[src/rtl/uart_tx_feeder.sv]
// Byte FIFO and pacing stage in front of a UART transmitter.
// Producers push bytes at full clock rate; the block launches them one at a
// time on the transmitter's DV/Byte/Done handshake, optionally inserts an
// idle gap after each done, and abandons a byte whose done never arrives.
//
// Ports:
//   CLK, RST_N        clock (rising edge) and asynchronous active-low reset
//   i_Wr_En/i_Wr_Byte push one byte per cycle
//   o_Full/o_Empty    FIFO holds DEPTH / 0 bytes (registered)
//   o_Level           current byte count (registered)
//   o_Overflow        sticky: push attempted while full
//   o_Tx_Err          sticky: done timeout occurred
//   i_Err_Clr         clears both sticky flags (a same-cycle set wins)
//   o_Tx_DV/o_Tx_Byte one-cycle launch strobe and byte to the transmitter
//   i_Tx_Done         one-cycle completion strobe from the transmitter
module uart_tx_feeder #(
    parameter int unsigned DEPTH         = 16,
    parameter int unsigned GAP_TICKS     = 0,
    parameter int unsigned TIMEOUT_TICKS = 2000000
) (
    input  logic                     CLK,
    input  logic                     RST_N,
    input  logic                     i_Wr_En,
    input  logic [7:0]               i_Wr_Byte,
    output logic                     o_Full,
    output logic                     o_Empty,
    output logic [$clog2(DEPTH):0]   o_Level,
    output logic                     o_Overflow,
    output logic                     o_Tx_Err,
    input  logic                     i_Err_Clr,
    output logic                     o_Tx_DV,
    output logic [7:0]               o_Tx_Byte,
    input  logic                     i_Tx_Done
);

    localparam int unsigned PTR_W = $clog2(DEPTH);
    localparam int unsigned LVL_W = PTR_W + 1;
    localparam int unsigned TMO_W = $clog2(TIMEOUT_TICKS + 1);
    localparam int unsigned GAP_W = (GAP_TICKS > 0) ? $clog2(GAP_TICKS + 1) : 1;

    typedef enum logic [1:0] {
        S_IDLE      = 2'd0,
        S_WAIT_DONE = 2'd1,
        S_GAP       = 2'd2
    } state_t;

    logic [7:0]       mem [DEPTH];
    logic [PTR_W-1:0] wr_ptr;
    logic [PTR_W-1:0] rd_ptr;
    logic [LVL_W-1:0] count;
    logic [LVL_W-1:0] count_nxt;
    logic             full;
    logic             push;
    logic             pop;
    state_t           state;
    logic [TMO_W-1:0] tmo_cnt;
    logic [GAP_W-1:0] gap_cnt;

    // Push/pop qualification and next occupancy.
    always_comb begin
        full      = (count == LVL_W'(DEPTH));
        push      = i_Wr_En && !full;
        pop       = (state == S_IDLE) && (count != '0);
        count_nxt = count;
        case ({push, pop})
            2'b10:   count_nxt = count + LVL_W'(1);
            2'b01:   count_nxt = count - LVL_W'(1);
            default: count_nxt = count;
        endcase
    end

    // Byte storage; contents need no reset since count guards every read.
    always_ff @(posedge CLK) begin
        if (push) begin
            mem[wr_ptr] <= i_Wr_Byte;
        end
    end

    // Pointers, occupancy views and the overflow flag.
    always_ff @(posedge CLK or negedge RST_N) begin
        if (!RST_N) begin
            wr_ptr     <= '0;
            rd_ptr     <= '0;
            count      <= '0;
            o_Level    <= '0;
            o_Full     <= 1'b0;
            o_Empty    <= 1'b1;
            o_Overflow <= 1'b0;
        end else begin
            if (push) begin
                wr_ptr <= wr_ptr + PTR_W'(1);
            end
            if (pop) begin
                rd_ptr <= rd_ptr + PTR_W'(1);
            end
            count   <= count_nxt;
            o_Level <= count_nxt;
            o_Full  <= (count_nxt == LVL_W'(DEPTH));
            o_Empty <= (count_nxt == '0);
            // A push at full is dropped even if a pop frees a slot this cycle.
            if (i_Wr_En && full) begin
                o_Overflow <= 1'b1;
            end else if (i_Err_Clr) begin
                o_Overflow <= 1'b0;
            end
        end
    end

    // Launch / wait-for-done / gap sequencer.
    always_ff @(posedge CLK or negedge RST_N) begin
        if (!RST_N) begin
            state     <= S_IDLE;
            tmo_cnt   <= '0;
            gap_cnt   <= '0;
            o_Tx_DV   <= 1'b0;
            o_Tx_Byte <= 8'h00;
            o_Tx_Err  <= 1'b0;
        end else begin
            o_Tx_DV <= 1'b0;
            // Clear first so a timeout in the same cycle overrides it.
            if (i_Err_Clr) begin
                o_Tx_Err <= 1'b0;
            end
            case (state)
                S_IDLE: begin
                    if (pop) begin
                        o_Tx_Byte <= mem[rd_ptr];
                        o_Tx_DV   <= 1'b1;
                        tmo_cnt   <= '0;
                        state     <= S_WAIT_DONE;
                    end
                end
                S_WAIT_DONE: begin
                    if (i_Tx_Done) begin
                        if (GAP_TICKS > 0) begin
                            gap_cnt <= GAP_W'(GAP_TICKS);
                            state   <= S_GAP;
                        end else begin
                            state <= S_IDLE;
                        end
                    end else if (tmo_cnt == TMO_W'(TIMEOUT_TICKS)) begin
                        // Byte is abandoned, not retried.
                        o_Tx_Err <= 1'b1;
                        state    <= S_IDLE;
                    end else begin
                        tmo_cnt <= tmo_cnt + TMO_W'(1);
                    end
                end
                S_GAP: begin
                    if (gap_cnt <= GAP_W'(1)) begin
                        state <= S_IDLE;
                    end else begin
                        gap_cnt <= gap_cnt - GAP_W'(1);
                    end
                end
                default: state <= S_IDLE;
            endcase
        end
    end

endmodule

[config.mk]
export PLATFORM = asap7
export DESIGN_NAME = uart_tx_feeder
export DESIGN_NICKNAME = d
export VERILOG_FILES = /design/src/rtl/uart_tx_feeder.sv
export SDC_FILE = /design/constraint.sdc
export NUM_CORES = 1
export LEC_CHECK = 0
export BUFFER_PORTS_ARGS = -buffer_cell BUFx4_ASAP7_75t_R
export CORE_MARGIN = 1.2
export CORE_UTILIZATION = 40
export CORNER = TC
export CTS_BUF_LIST = BUFx8_ASAP7_75t_R
export DETAILED_ROUTE_END_ITERATION = 7
export PLACE_DENSITY = 0.55
export SETUP_SLACK_MARGIN = 15.0
export SLEW_MARGIN = 20
export SYNTH_ARGS = -nofsm -noshare
export SYNTH_HDL_FRONTEND = slang
export SYNTH_SLANG_ARGS = --single-unit
[constraint.sdc]
# times in ps, capacitances in fF
create_clock -name CLK -period 940 [get_ports CLK]
set_input_delay 94 -clock CLK [delete_from_list [all_inputs] [get_ports CLK]]
set_output_delay 94 -clock CLK [all_outputs]
set_load 2 [all_outputs]
Yosys cells after proc, flatten, opt, wreduce, memory -nomap -nowiden
Memory sizes are Yosys's and may differ from the RTL's. A register that Yosys moved wholly into a read port is not among the register bits.
Cells that the tools add are included.
- bits in registers: 41
- RAM bits: 128
- output and inout bits: 18
- word-level logic and storage cells: 58
- memories: 1
- add/subtract/negate cells: 5
- eq/ne operators: 10
- muxes and demuxes: 19
- reductions and logical operators: 13
- memories (memory ; depth ; bits a word ; read ports ; clocked after Yosys merged registers in ; wr ports ; RTL line ; text):
    mem ; 16 ; 8 ; 1 ; 1 ; 1 ; 47 ; logic [7:0] mem [DEPTH];
- operators by type and width (operator ; number):
    $mux W21 ; 3
    $pmux W21 S2 ; 1
    $add A21 B1 Y21 const B ; 1
    $eq A21 B21 Y1 const B ; 1
    $eq A5 B5 Y1 const B ; 2
    $mux W1 ; 10
    $pmux W5 S2 ; 1
    $add A4 B1 Y4 const B ; 2
    $mux W2 ; 3
    $ne A2 B2 Y1 const B ; 3
    $add A5 B1 Y5 const B ; 1
    $logic_not A5 Y1 ; 1
    $reduce_bool A5 Y1 ; 1
    $sub A5 B1 Y5 const B ; 1
    $eq A2 B1 Y1 const B ; 2
    $pmux W2 S2 ; 1
    $reduce_and A2 Y1 ; 2
    $reduce_and A4 Y1 ; 1
    $reduce_bool A2 Y1 ; 2
    $logic_and A1 B1 Y1 ; 3
    $ne A3 B3 Y1 const B ; 1
    $eq A2 B2 Y1 const B ; 1
    $logic_not A1 Y1 ; 2
    $logic_not A2 Y1 ; 1

Depth between registers and ports, before layout
Gate-level depths: netlist (run 1).
- word-level depth: 6
- mapped depth: 11
- gate-level depth less buffers: 10

Least setup slack after synthesis (run 1)
OpenSTA, ideal clock, no wires.
- kind: reg-to-reg
- from: reg count[2]
- to: reg o_Full
- data arrival time: 346.2 ps
- path slack: 571.2 ps
- cell stages (with the launch flop): 12
- path buffers: 1
- period minus slack after synthesis: 368.8 ps
- cell sequence: DFFASRHQNx1 AND4x1 BUFx6f AND2x2 OA21x2 FAx1 INVx1 AND3x1 AO22x1 XNOR2x2 INVx2 AND4x1
- word-level cells in the longest chain between the ends: 6
- RTL lines (element ; RTL line ; text):
    start: declaration ; 50 ; logic [LVL_W-1:0] count;
    start signal: assignment ; 96 ; count <= count_nxt;
    $eq A5 B5 Y1 ; 61 ; full = (count == LVL_W'(DEPTH));
    $logic_not A1 Y1 ; 62 ; push = i_Wr_En && !full;
    $logic_and A1 B1 Y1 ; 62 ;
    $eq A2 B1 Y1 / $eq A2 B2 Y1 (equally long branches) ; 65 ; case ({push, pop})
    $pmux W5 S2 (*) ; 65 ;
    via count_nxt[4] ; 51 ; logic [LVL_W-1:0] count_nxt;
    $eq A5 B5 Y1 (*) ; 98 ; o_Full <= (count_nxt == LVL_W'(DEPTH));
    end signal: assignment ; 98 ;
    end: declaration ; 25 ; output logic o_Full,
Mark *: on every way through the listed nets, which the timed path passes. The rest lies on a longest branch.
A chain may end at the register's enable or synchronous reset.

==> results of run 1 <==
==> cell usage after synthesis, drive strengths merged <==
library cell  number  area share
NOR2             142        0.10
AO21             141        0.10
DFFHQN           128        0.30
INV              107       0.038
NAND2             76       0.054
OA211             70       0.066
BUF               64       0.042
DFFASRHQN         48        0.15
OR3               48       0.034
AND3              33       0.024
AND2              19       0.014
OA21              17       0.014
AND4              12       0.010
OAI21             12       0.011
OR2                8      0.0057
XNOR2              8       0.010
OR4                5      0.0042
NOR3               3      0.0039
XOR2               3      0.0039
AND5               2      0.0019
AO32               2      0.0019
OR5                2      0.0019
AO22               1      0.0011
AO31               1      0.0019
AOI211             1      0.0014
AOI21              1     0.00094
FA                 1      0.0017
NAND3              1      0.0013
OAI22              1      0.0012
TIEHI              1     0.00035
==> sequential cells by signal, summed over array words and instances, names as in the netlist <==
register    flops
o_Tx_Err        1
rd_ptr          4
tmo_cnt        21
o_Tx_Byte       8
count           5
state           1
mem           128
o_Full          1
o_Tx_DV         1
o_Empty         1
wr_ptr          4
o_Overflow      1
==> cells by family after synthesis <==
logic type                 share of synthesized area
AOI/OAI and AO/OA                             0.1996
xor gates and xnor gates                     0.01427
other                                      0.0003537
adders and majority gates                   0.001651
buffers and inverters                        0.07983
and+or+nand+nor                               0.2553
DFF                                           0.4490
==> worst max-delay path, delay by kind of cell (launching register included) <==
family / cells / cell delay, ps
compound gates: 2 / 105
simple gates: 3 / 85
buf+inv: 1 / 138
flops: 1 / 154
==> stage by stage <==
stage,total power [µW],util,cells
after detailed placement,1009,0.4219,1101
after floorplan,950.6,-,1005
final,1166,0.4397,1135
after global placement,1008,0.4219,1101
after CTS,1164,0.4372,1133
after global routing,1213,0.4397,1135
==> report_power, final <==
part / total [µW] / leakage [µW] / switching [µW] / internal (µW)
Clock: 159 / 0.00578 / 84.6 / 74.7
Combinational: 516 / 0.0539 / 232 / 283
Sequential: 491 / 0.0372 / 93.5 / 397
Total: 1170 / 0.0969 / 410 / 755
==> worst min path at each step <==
stage                                   to              startpoint  slack, ps
finish                  count[1]$_DFF_PN0_                   RST_N         49
global route            count[1]$_DFF_PN0_                   RST_N         46
CTS                     count[1]$_DFF_PN0_                   RST_N         48
detailed placement  tmo_cnt[3]$_DFFE_PN0P_  tmo_cnt[3]$_DFFE_PN0P_         64
global placement    tmo_cnt[3]$_DFFE_PN0P_  tmo_cnt[3]$_DFFE_PN0P_         64
floorplan           tmo_cnt[3]$_DFFE_PN0P_  tmo_cnt[3]$_DFFE_PN0P_         60
==> final cells by class <==
class                   count  area, µm²
fillers                  1581      169.4
multi-input cells         610      58.22
flip-flops and latches    176      55.52
inverters                 107      4.695
repair buffers             34      4.053
well taps                 128      3.732
clock buffers              19      3.324
tie cells                  48      2.100
clock inverters            13      1.298
==> layer usage <==
metal,GRT usage,share of wire
M3,0.1422,0.48
M5,0.01647,0.016
M2,0.1809,0.46
M7,0,0
M4,0.01794,0.051
M6,0,0
==> reports/metrics.yaml, run 1 <==
cts:
  cts_sinks: 176
  cts_root_buf: "BUFx8"
  clk_pin_slew_ps: 20
  ctsHoldBuffers: 0
  cts_setup_buffers: 0
  cts_tree: "done"
  worstSkewPairLatency_ps: 66
  cts_max_path_buffers: 2
  cts_max_level: 4
  cts_buffers: 17
  cts-resized-gates: 0
placed_design:
  port-buffer-count: 30
  dpl_cell_area_um2: 127.6
  post-place-ws_ps: 447.8
  place.gp.congestion: 0.5382
  dpl.hpwl_mm: 1.541
worst_setup_path:
  crit_type: "register to register"
  critPathLaunch: "rd_ptr[1]$_DFFE_PN0P_"
  regToRegSetupSlack_ps: 437
  crit_fanout: 35
  worst_setup_path_start_kind: "register"
  slowest_delay_ps: 154
  crit_path_frequent_cell: "OR3x1"
  required_ps: 999
  r2r-end: "o_Tx_Byte[2]$_DFFE_PN0P_"
  crit_slowest_cell: "DFFASRHQNx1"
  worstReg2RegStart: "rd_ptr[1]$_DFFE_PN0P_"
  crit_end: "o_Tx_Byte[2]$_DFFE_PN0P_"
  path_cells: "INVx1 -> OA211x2 -> OR3x1 -> AND3x1 -> OR3x1 -> OA21x2"
  arrival_ps: 561
  cp-end-kind: "register"
  rr_worst_depth: 6
timing:
  finalSetupViolCount: 0
  final.setup_skew_ps: 5.136
  final-hold-violation-count: 0
  min_period_ps: 502.9
  post-route-period-util: 0.5350
  fmax_ghz: 1.989
  setup_tns_ps: 0
  finalWorstSetupSlack_ps: 437.1
  fin_hold_ws_ps: 48.52
  drv_slew: 0
  tightest_slew_ps: 228.7
  rsz0062_at_grt: "false"
  maxSlewHeadroom: 0.2854
floorplan:
  fp.dieW_um: 19.98
  die_area_um2: 399.3
  start_util: 0.4090
  num_rows: 64
  coreArea_um2: 302.3
  die_y_um: 19.98
  io_pins: 31
yosys:
  netlist_area_um2: 123.7
  avgSynthCellArea_um2: 0.1291
  yosysWarnings: 1
  synth_cells: 958
  ys_ff_latch: 176
  yosysUniqueCellTypes: 40
  ys_seq_area_frac: 0.4490
layout:
  diodes: 0
  design_area_um2: 132.9
  final_nets: 1008
  layout_commonest_cell: "NOR2x1"
  layout_common_cells: "141 x NOR2x1, 140 x AO21x1, 128 x DFFHQNx1"
  layout-drive-gt1-share: 0.1986
  area_growth_pct: 7.511
job:
  cap_violations: 0
route:
  wl_m2_mm: 1.098
  m4_length_um: 123
  vias: 7877
  first_iter_violations: 190
  vias_per_cell: 6.940
  wl_per_cell_um: 2.120
  m3WireLength_mm: 1.145
  postRouteAntennaNets: 0
  drc_errors: 0
  drt_wl_total_mm: 2.406
  dr.pass1.iters: 4
global_routing:
  grt.overflow.total: 0
  grt_pass1_vias: 6874
  grt_usage: 0.07346
  grt_pass1_wl_mm: 3.732
  grt_max_degree: 130
power_and_ir_drop:
  ir_drop_v: 0.001988
  p_per_area_nw_per_um2: 8768
  leakage_uw: 0.09689
run_status:
  status: "finished, final reports clean"
min_path:
  hp-class: "input pin to asynchronous set/reset pin"
Power figures use the tool's default switching activity.
==> inputs of run 2 (changes only) <==
--- a/config.mk
+++ b/config.mk
@@ -11,7 +11,7 @@
 export CORNER = TC
 export CTS_BUF_LIST = BUFx8_ASAP7_75t_R
 export DETAILED_ROUTE_END_ITERATION = 7
-export PLACE_DENSITY = 0.55
+export PLACE_DENSITY = 0.57
 export SETUP_SLACK_MARGIN = 15.0
 export SLEW_MARGIN = 20
 export SYNTH_ARGS = -nofsm -noshare
==> constraint.sdc (replaced) <==
# times in ps, capacitances in fF
create_clock -name CLK -period 444 [get_ports CLK]
set_input_delay 44.4 -clock CLK [delete_from_list [all_inputs] [get_ports CLK]]
set_output_delay 44.4 -clock CLK [all_outputs]
set_load 2 [all_outputs]
==> reports/metrics.yaml, run 2 (same netlist as run 1, synthesis figures left out) <==
cts:
  clk_pin_slew_ps: 19  # about the same
  cts_buffers: 17  # unchanged
  cts_max_level: 4  # unchanged
  cts_root_buf: "BUFx8"
  cts_tree: "done"
  cts_max_path_buffers: 2  # unchanged
  worstSkewPairLatency_ps: 69  # +2 ps
  cts_sinks: 176  # unchanged
route:
  drc_errors: 0  # unchanged
  postRouteAntennaNets: 0  # unchanged
  vias: 8040  # +2.1%
  first_iter_violations: 139  # -27%
  vias_per_cell: 7.034  # +1.4%
  drt_wl_total_mm: 2.397  # -0.37%
  dr.pass1.iters: 3  # -1
  wl_per_cell_um: 2.097  # -1.1%
power_and_ir_drop:
  power_uw: 2479  # +110%
  ir_drop_v: 0.004018  # +100%
  p_per_area_nw_per_um2: 18560  # +110%
  leakage_uw: 0.09733  # +0.45%
timing:
  fmax_ghz: 2.730  # +37%
  min_period_ps: 366.3  # -136.5 ps
  tightest_slew_ps: 150.0  # -78.65 ps
  final-hold-violation-count: 0  # unchanged
  rsz0062_at_grt: "false"
  setup_tns_ps: 0  # unchanged
  finalSetupViolCount: 0  # unchanged
  maxSlewHeadroom: 0.5311  # +0.2458
  final.setup_skew_ps: 6.258  # +1.122 ps
  post-route-period-util: 0.8251  # +0.2901
  drv_slew: 0  # unchanged
placed_design:
  dpl_cell_area_um2: 128.5  # +0.75%
  place.gp.congestion: 0.5318  # -1.2%
  port-buffer-count: 30  # unchanged
  dp_cells: 1110  # +0.82%
  dpl.hpwl_mm: 1.574  # +2.1%
worst_setup_path:
  crit_slowest_cell: "DFFASRHQNx1"
  path_cells: "AND4x1 -> AND2x2 -> OA21x2 -> FAx1 -> INVx1 -> AND3x1 -> AO22x1 -> XNOR2x2 -> INVx2 -> AND4x1"
  critPathLaunch: "count[2]$_DFF_PN0_"
  path_buf_inv: 2  # +1
  crit_path_frequent_cell: "AND4x1"
  slowest_delay_ps: 74  # -80 ps
  cp-end-kind: "register"
  crit_fanout: 5  # -86%
  cp_top_family: "simple AND/OR/NAND/NOR gates"
  worstReg2RegStart: "count[2]$_DFF_PN0_"
  crit_type: "register to register"
  required_ps: 491  # -507 ps
  arrival_ps: 414  # -148 ps
  worst_setup_path_start_kind: "register"
floorplan:
  fp.dieW_um: 19.98  # unchanged
  num_rows: 64  # unchanged
  start_util: 0.4090  # unchanged
  io_pins: 31  # unchanged
  die_y_um: 19.98  # unchanged
  die_area_um2: 399.3  # unchanged
  coreArea_um2: 302.3  # unchanged
layout:
  layout_common_cells: "141 x NOR2x1, 140 x AO21x1, 128 x DFFHQNx1"
  reg_top3: "mem: 128 flops, tmo_cnt: 21 flops, o_Tx_Byte: 8 flops"
  final_nets: 1016  # +0.79%
  layout_commonest_cell: "NOR2x1"
  final_core_util: 0.4419  # +0.002171
  largest_reg_flops: 128  # unchanged
  fin_cells: 1143  # +0.70%
  regMostFlops: "mem"
  area_growth_pct: 8.042
  layout-drive-gt1-share: 0.2059  # +0.007302
  design_area_um2: 133.6  # +0.49%
  diodes: 0  # unchanged
global_routing:
  grt_pass1_wl_mm: 3.751  # +0.51%
  grt_pass1_vias: 7037  # +2.4%
  grt.overflow.total: 0  # unchanged
  grt_usage: 0.07326  # -0.0002051
  grt_max_degree: 49  # -62%
min_path:
  hp-class: "input pin to asynchronous set/reset pin"
job:
  cap_violations: 0  # unchanged
run_status:
  status: "finished, final reports clean"
run 2: changes by cell type in the layout (fill, tap and decap cells not counted), moves of 2 or more:
| cell | before | now |
|---|---|---|
| BUFx3 | 1 | 7 |
| BUFx6f | 1 | 4 |
| INVx2 | 4 | 2 |
| INVx5 | 2 | 5 |
run 2: final cells by class:
class	count	area [µm²]
Inverter	107	4.695
Timing Repair Buffer	42	4.330
Fill cell	1564	168.7
Clock inverter	13	1.677
Sequential cell	176	55.52
Multi-Input combinational cell	610	58.22
Tap cell	128	3.732
Clock buffer	19	3.324
Tie cell	48	2.100
run 2: report_power, final:
| group | leakage, µW | total, µW | internal, µW | switching (µW) |
|---|---|---|---|---|
| clock network | 0.00607 | 350 | 161 | 189 |
| registers | 0.0372 | 1020 | 840 | 182 |
| logic | 0.0541 | 1110 | 594 | 513 |
| total | 0.0973 | 2480 | 1600 | 884 |
run 2: final timing paths:
check / endpoint / slack [ps] / cells after the start
setup / recovery: o_Full$_DFF_PN0_ / 78 / 10
hold / removal: tmo_cnt[5]$_DFFE_PN0P_ / 11 / 2
setup reg to reg: o_Full$_DFF_PN0_ / 78 / 10
hold reg to reg: tmo_cnt[3]$_DFFE_PN0P_ / 64 / 1
min in group CLK: o_Tx_Err$_DFF_PN0_ / 13 / 3
max in group asynchronous: o_Empty$_DFF_PN1_ / 365 / 2
run 2: what timing repair did:
action,in CTS,in global routing
hold buffers,1,0
endpoints found under the setup margin,0,0
setup buffers,0,0
resized for setup,0,0
hold endpoints to repair,16,0
run 2: through the flow:
stage               setup WS [ps]  hold slack, ps
global placement            81.49           64.45
floorplan                   75.23           17.73
finish                      77.67           10.62
detailed placement          77.19           64.44
CTS                         75.72           9.876
global route                63.41           9.580
run 2: metal layers:
layer | vias to the layer above | track usage | wire length [µm]
M5 | 0 | 0.01607 | 37
M3 | 286 | 0.1346 | 1087
M1 | 3207 | - | -
M2 | 4512 | 0.1895 | 1137
M7 | - | 0 | 0
M6 | 0 | 0 | 0
M4 | 35 | 0.01765 | 135
==> inputs of run 3 (changes only) <==
--- a/config.mk
+++ b/config.mk
@@ -5,6 +5,7 @@
 export SDC_FILE = /design/constraint.sdc
 export NUM_CORES = 1
 export LEC_CHECK = 0
+export ABC_AREA = 1
 export BUFFER_PORTS_ARGS = -buffer_cell BUFx4_ASAP7_75t_R
 export CORE_MARGIN = 1.2
 export CORE_UTILIZATION = 40
==> constraint.sdc (replaced) <==
# times in ps, capacitances in fF
create_clock -name CLK -period 300 [get_ports CLK]
set_input_delay 30 -clock CLK [delete_from_list [all_inputs] [get_ports CLK]]
set_output_delay 30 -clock CLK [all_outputs]
set_load 2 [all_outputs]
==> reports/metrics.yaml, run 3 <==
layout:
  reg_top3: "mem: 128 flops, tmo_cnt: 21 flops, o_Tx_Byte: 8 flops"
  layout-drive-gt1-share: 0.4092  # +0.2033
  diodes: 0  # unchanged
  area_growth_pct: 22.22
  fin_cells: 1300  # +14%
  design_area_um2: 159.0  # +19%
  nFillCells: 1647  # +5.3%
  layout_common_cells: "157 x OA21x2, 128 x DFFHQNx1, 121 x NAND2x1"
  regMostFlops: "mem"
  final_nets: 1170  # +15%
  final_core_util: 0.4963  # +0.05438
  largest_reg_flops: 128  # unchanged
  layout_commonest_cell: "OA21x2"
floorplan:
  die_y_um: 20.44  # +2.3%
  coreArea_um2: 320.4  # +6.0%
  start_util: 0.4060  # -0.002956
  die_area_um2: 417.6  # +4.6%
  num_rows: 66  # +3.1%
  fp.dieW_um: 20.44  # +2.3%
  io_pins: 31  # unchanged
worst_setup_path:
  cp-end-kind: "register"
  crit_fanout: 3  # -2
  crit_slowest_cell: "DFFASRHQNx1"
  worst_setup_path_start_kind: "register"
  required_ps: 346  # -145 ps
  arrival_ps: 378  # -36 ps
  path_cells: "AND2x2 -> NAND2x1 -> OAI21x1 -> NOR2x2 -> FAx1 -> NOR2x1 -> INVx2 -> NAND2x2 -> OAI21x1 -> OAI21x1 -> NAND2x1 -> NAND3x1 -> NOR3x1"
  slowest_delay_ps: 72  # -2 ps
  rr_worst_depth: 13  # +3
  crit_path_frequent_cell: "OAI21x1"
  crit_type: "register to register"
route:
  drt_wl_total_mm: 2.811  # +17%
  wl_per_cell_um: 2.162  # +3.1%
  m3WireLength_mm: 1.493  # +37%
  vias: 8937  # +11%
  m4_length_um: 143  # +5.9%
  drc_errors: 0  # unchanged
  vias_per_cell: 6.875  # -2.3%
  first_iter_violations: 131  # -5.8%
  postRouteAntennaNets: 0  # unchanged
  wl_m2_mm: 1.136  # about the same
  dr.pass1.iters: 4  # +1
yosys:
  ys_seq_area_frac: 0.4267  # -0.02229
  synth_cells: 967  # +0.94%
  synth.area.top_cells: "DFFHQNx1 29%, DFFASRHQNx1 14%, OA21x2 12%, NAND2x1 11%, AO21x1 5.8%"
  ys_ff_latch: 176  # unchanged
  synth_area_leader_cell: "DFFHQNx1"
  yosysUniqueCellTypes: 36  # -10%
  netlist_area_um2: 130.1  # +5.2%
  avgSynthCellArea_um2: 0.1346  # +4.2%
  synth_most_common_cell: "NAND2x1"
  synth.top_cell.area_share: 0.2869  # -0.01498
  ys.flop_type: "DFFHQNx1"
  synthTopCellsByCount: "161 x NAND2x1, 157 x OA21x2, 128 x DFFHQNx1"
  synthArstFlopShare: 0.2727  # unchanged
  yosysWarnings: 1  # unchanged
run_status:
  status: "complete, but fails checks"
  violations: "negative setup slack"
global_routing:
  grt_max_degree: 49  # unchanged
  grt_pass1_wl_mm: 4.299  # +15%
  grt.overflow.total: 0  # unchanged
  grt_pass1_vias: 8020  # +14%
  grt_usage: 0.08222  # +0.008966
timing:
  post-route-period-util: 1.106  # +0.2814
  final-hold-violation-count: 0  # unchanged
  rsz0062_at_grt: "true"
  drv_slew: 0  # unchanged
  final.setup_skew_ps: 6.095  # -0.1632 ps
  tightest_slew_ps: 135.6  # -14.43 ps
  fmax_ghz: 3.013  # +10%
  finalWorstSetupSlack_ps: -31.93  # -109.6 ps
  finalSetupViolCount: 140  # +140
  maxSlewHeadroom: 0.5762  # +0.04511
  min_period_ps: 331.9  # -34.40 ps
power_and_ir_drop:
  p_per_area_nw_per_um2: 26390  # +42%
  leakage_uw: 0.1358  # +40%
  power_uw: 4197  # +69%
  ir_drop_v: 0.008286  # +110%
placed_design:
  dpl.hpwl_mm: 1.808  # +15%
  port-buffer-count: 30  # unchanged
  dp_cells: 1198  # +7.9%
  place.gp.congestion: 0.5436  # +2.2%
  post-place-ws_ps: -39.53  # -116.7 ps
  dpl_cell_area_um2: 142.0  # +11%
cts:
  cts_root_buf: "BUFx8"
  cts_buffers: 17  # unchanged
  worstSkewPairLatency_ps: 67  # -2 ps
  cts_sinks: 176  # unchanged
  cts_max_level: 4  # unchanged
  clk_pin_slew_ps: 20  # about the same
  cts_max_path_buffers: 2  # unchanged
  cts_tree: "done"
min_path:
  hp-class: "input pin to register"
  hold_depth: 2
job:
  cap_violations: 0  # unchanged
==> run 3: path summary, 6_finish.rpt <==
check | from | to | slack, ps
worst max-delay path | count[2]$_DFF_PN0_ | o_Empty$_DFF_PN1_ | -32
max in group asynchronous | RST_N | o_Empty$_DFF_PN1_ | 225
min in group asynchronous | RST_N | o_Full$_DFF_PN0_ | 14
worst max register to register | count[2]$_DFF_PN0_ | o_Empty$_DFF_PN1_ | -32
worst min register to register | mem[13][5]$_DFFE_PP_ | mem[13][5]$_DFFE_PP_ | 64
worst min-delay path | i_Wr_Byte[7] | mem[4][7]$_DFFE_PP_ | 10
==> run 3: cells by family (layout without fill, tap and decap cells) <==
logic type / Yosys count / after routing / synth area share
AO/OA/AOI/OAI: 337 / 337 / 0.2670
XOR/XNOR: 13 / 13 / 0.01602
adder cells (fa/ha/maj): 1 / 1 / 0.001569
buffers and inverters: 133 / 279 / 0.06679
flip-flops: 176 / 176 / 0.4267
other: 1 / 48 / 0.0003362
AND/OR/NAND/NOR: 306 / 314 / 0.2215
==> run 3: stage by stage <==
| step | hold WS (ps) | TNS (ps) |
|---|---|---|
| finish | 10.12 | -2303 |
| floorplan | 3.332 | -2652 |
| global route | 7.531 | -4152 |
| global placement | 59.04 | -2042 |
| CTS | 0.5323 | -1994 |
| detailed placement | 59.11 | -2407 |
==> run 3: final cells by class <==
| class | count | area, µm² | share of cell area |
|---|---|---|---|
| Multi-Input combinational cell | 665 | 70.13 | 0.4410 |
| Sequential cell | 176 | 55.52 | 0.3491 |
| Timing Repair Buffer | 174 | 18.66 | 0.1174 |
| Tap cell | 132 | 3.849 | 0.02420 |
| Inverter | 73 | 3.412 | 0.02145 |
| Clock buffer | 18 | 3.149 | 0.01980 |
| Clock inverter | 13 | 2.114 | 0.01329 |
| Tie cell | 48 | 2.100 | 0.01320 |
| Timing Repair inverter | 1 | 0.08748 | 0.0005501 |
==> run 3: repair_timing <==
action / in CTS / in global routing
setup endpoints to repair: 165 / 163
pin swaps: 32 / 40
setup buffers: 18 / 38
hold buffers: 3 / 1
cloned: 9 / 4
hold endpoints to repair: 49 / 1
gates resized for setup: 30 / 60
==> run 3: worst max-delay path: cells and delay by family, from the launching register on <==
kind	cells	cell delay, ps
simple gates	8	147
flops	1	72
compound gates	3	46
fa+ha+maj	1	30
buf+inv	1	18
==> run 3: where the power goes <==
group | total, µW | switching, µW | internal, µW | leakage, µW
registers | 1410 | 222 | 1190 | 0.0367
logic | 2280 | 1100 | 1180 | 0.0932
clock network | 513 | 283 | 230 | 0.00591
==> run 3: routing by layer <==
layer	GRT usage	vias to the layer above	share of wire
M7	0	-	0
M6	0	0	0
M5	0.01563	0	0.013
M4	0.01576	35	0.051
M3	0.1775	284	0.53
M2	0.1880	5089	0.40
M1	-	3529	-
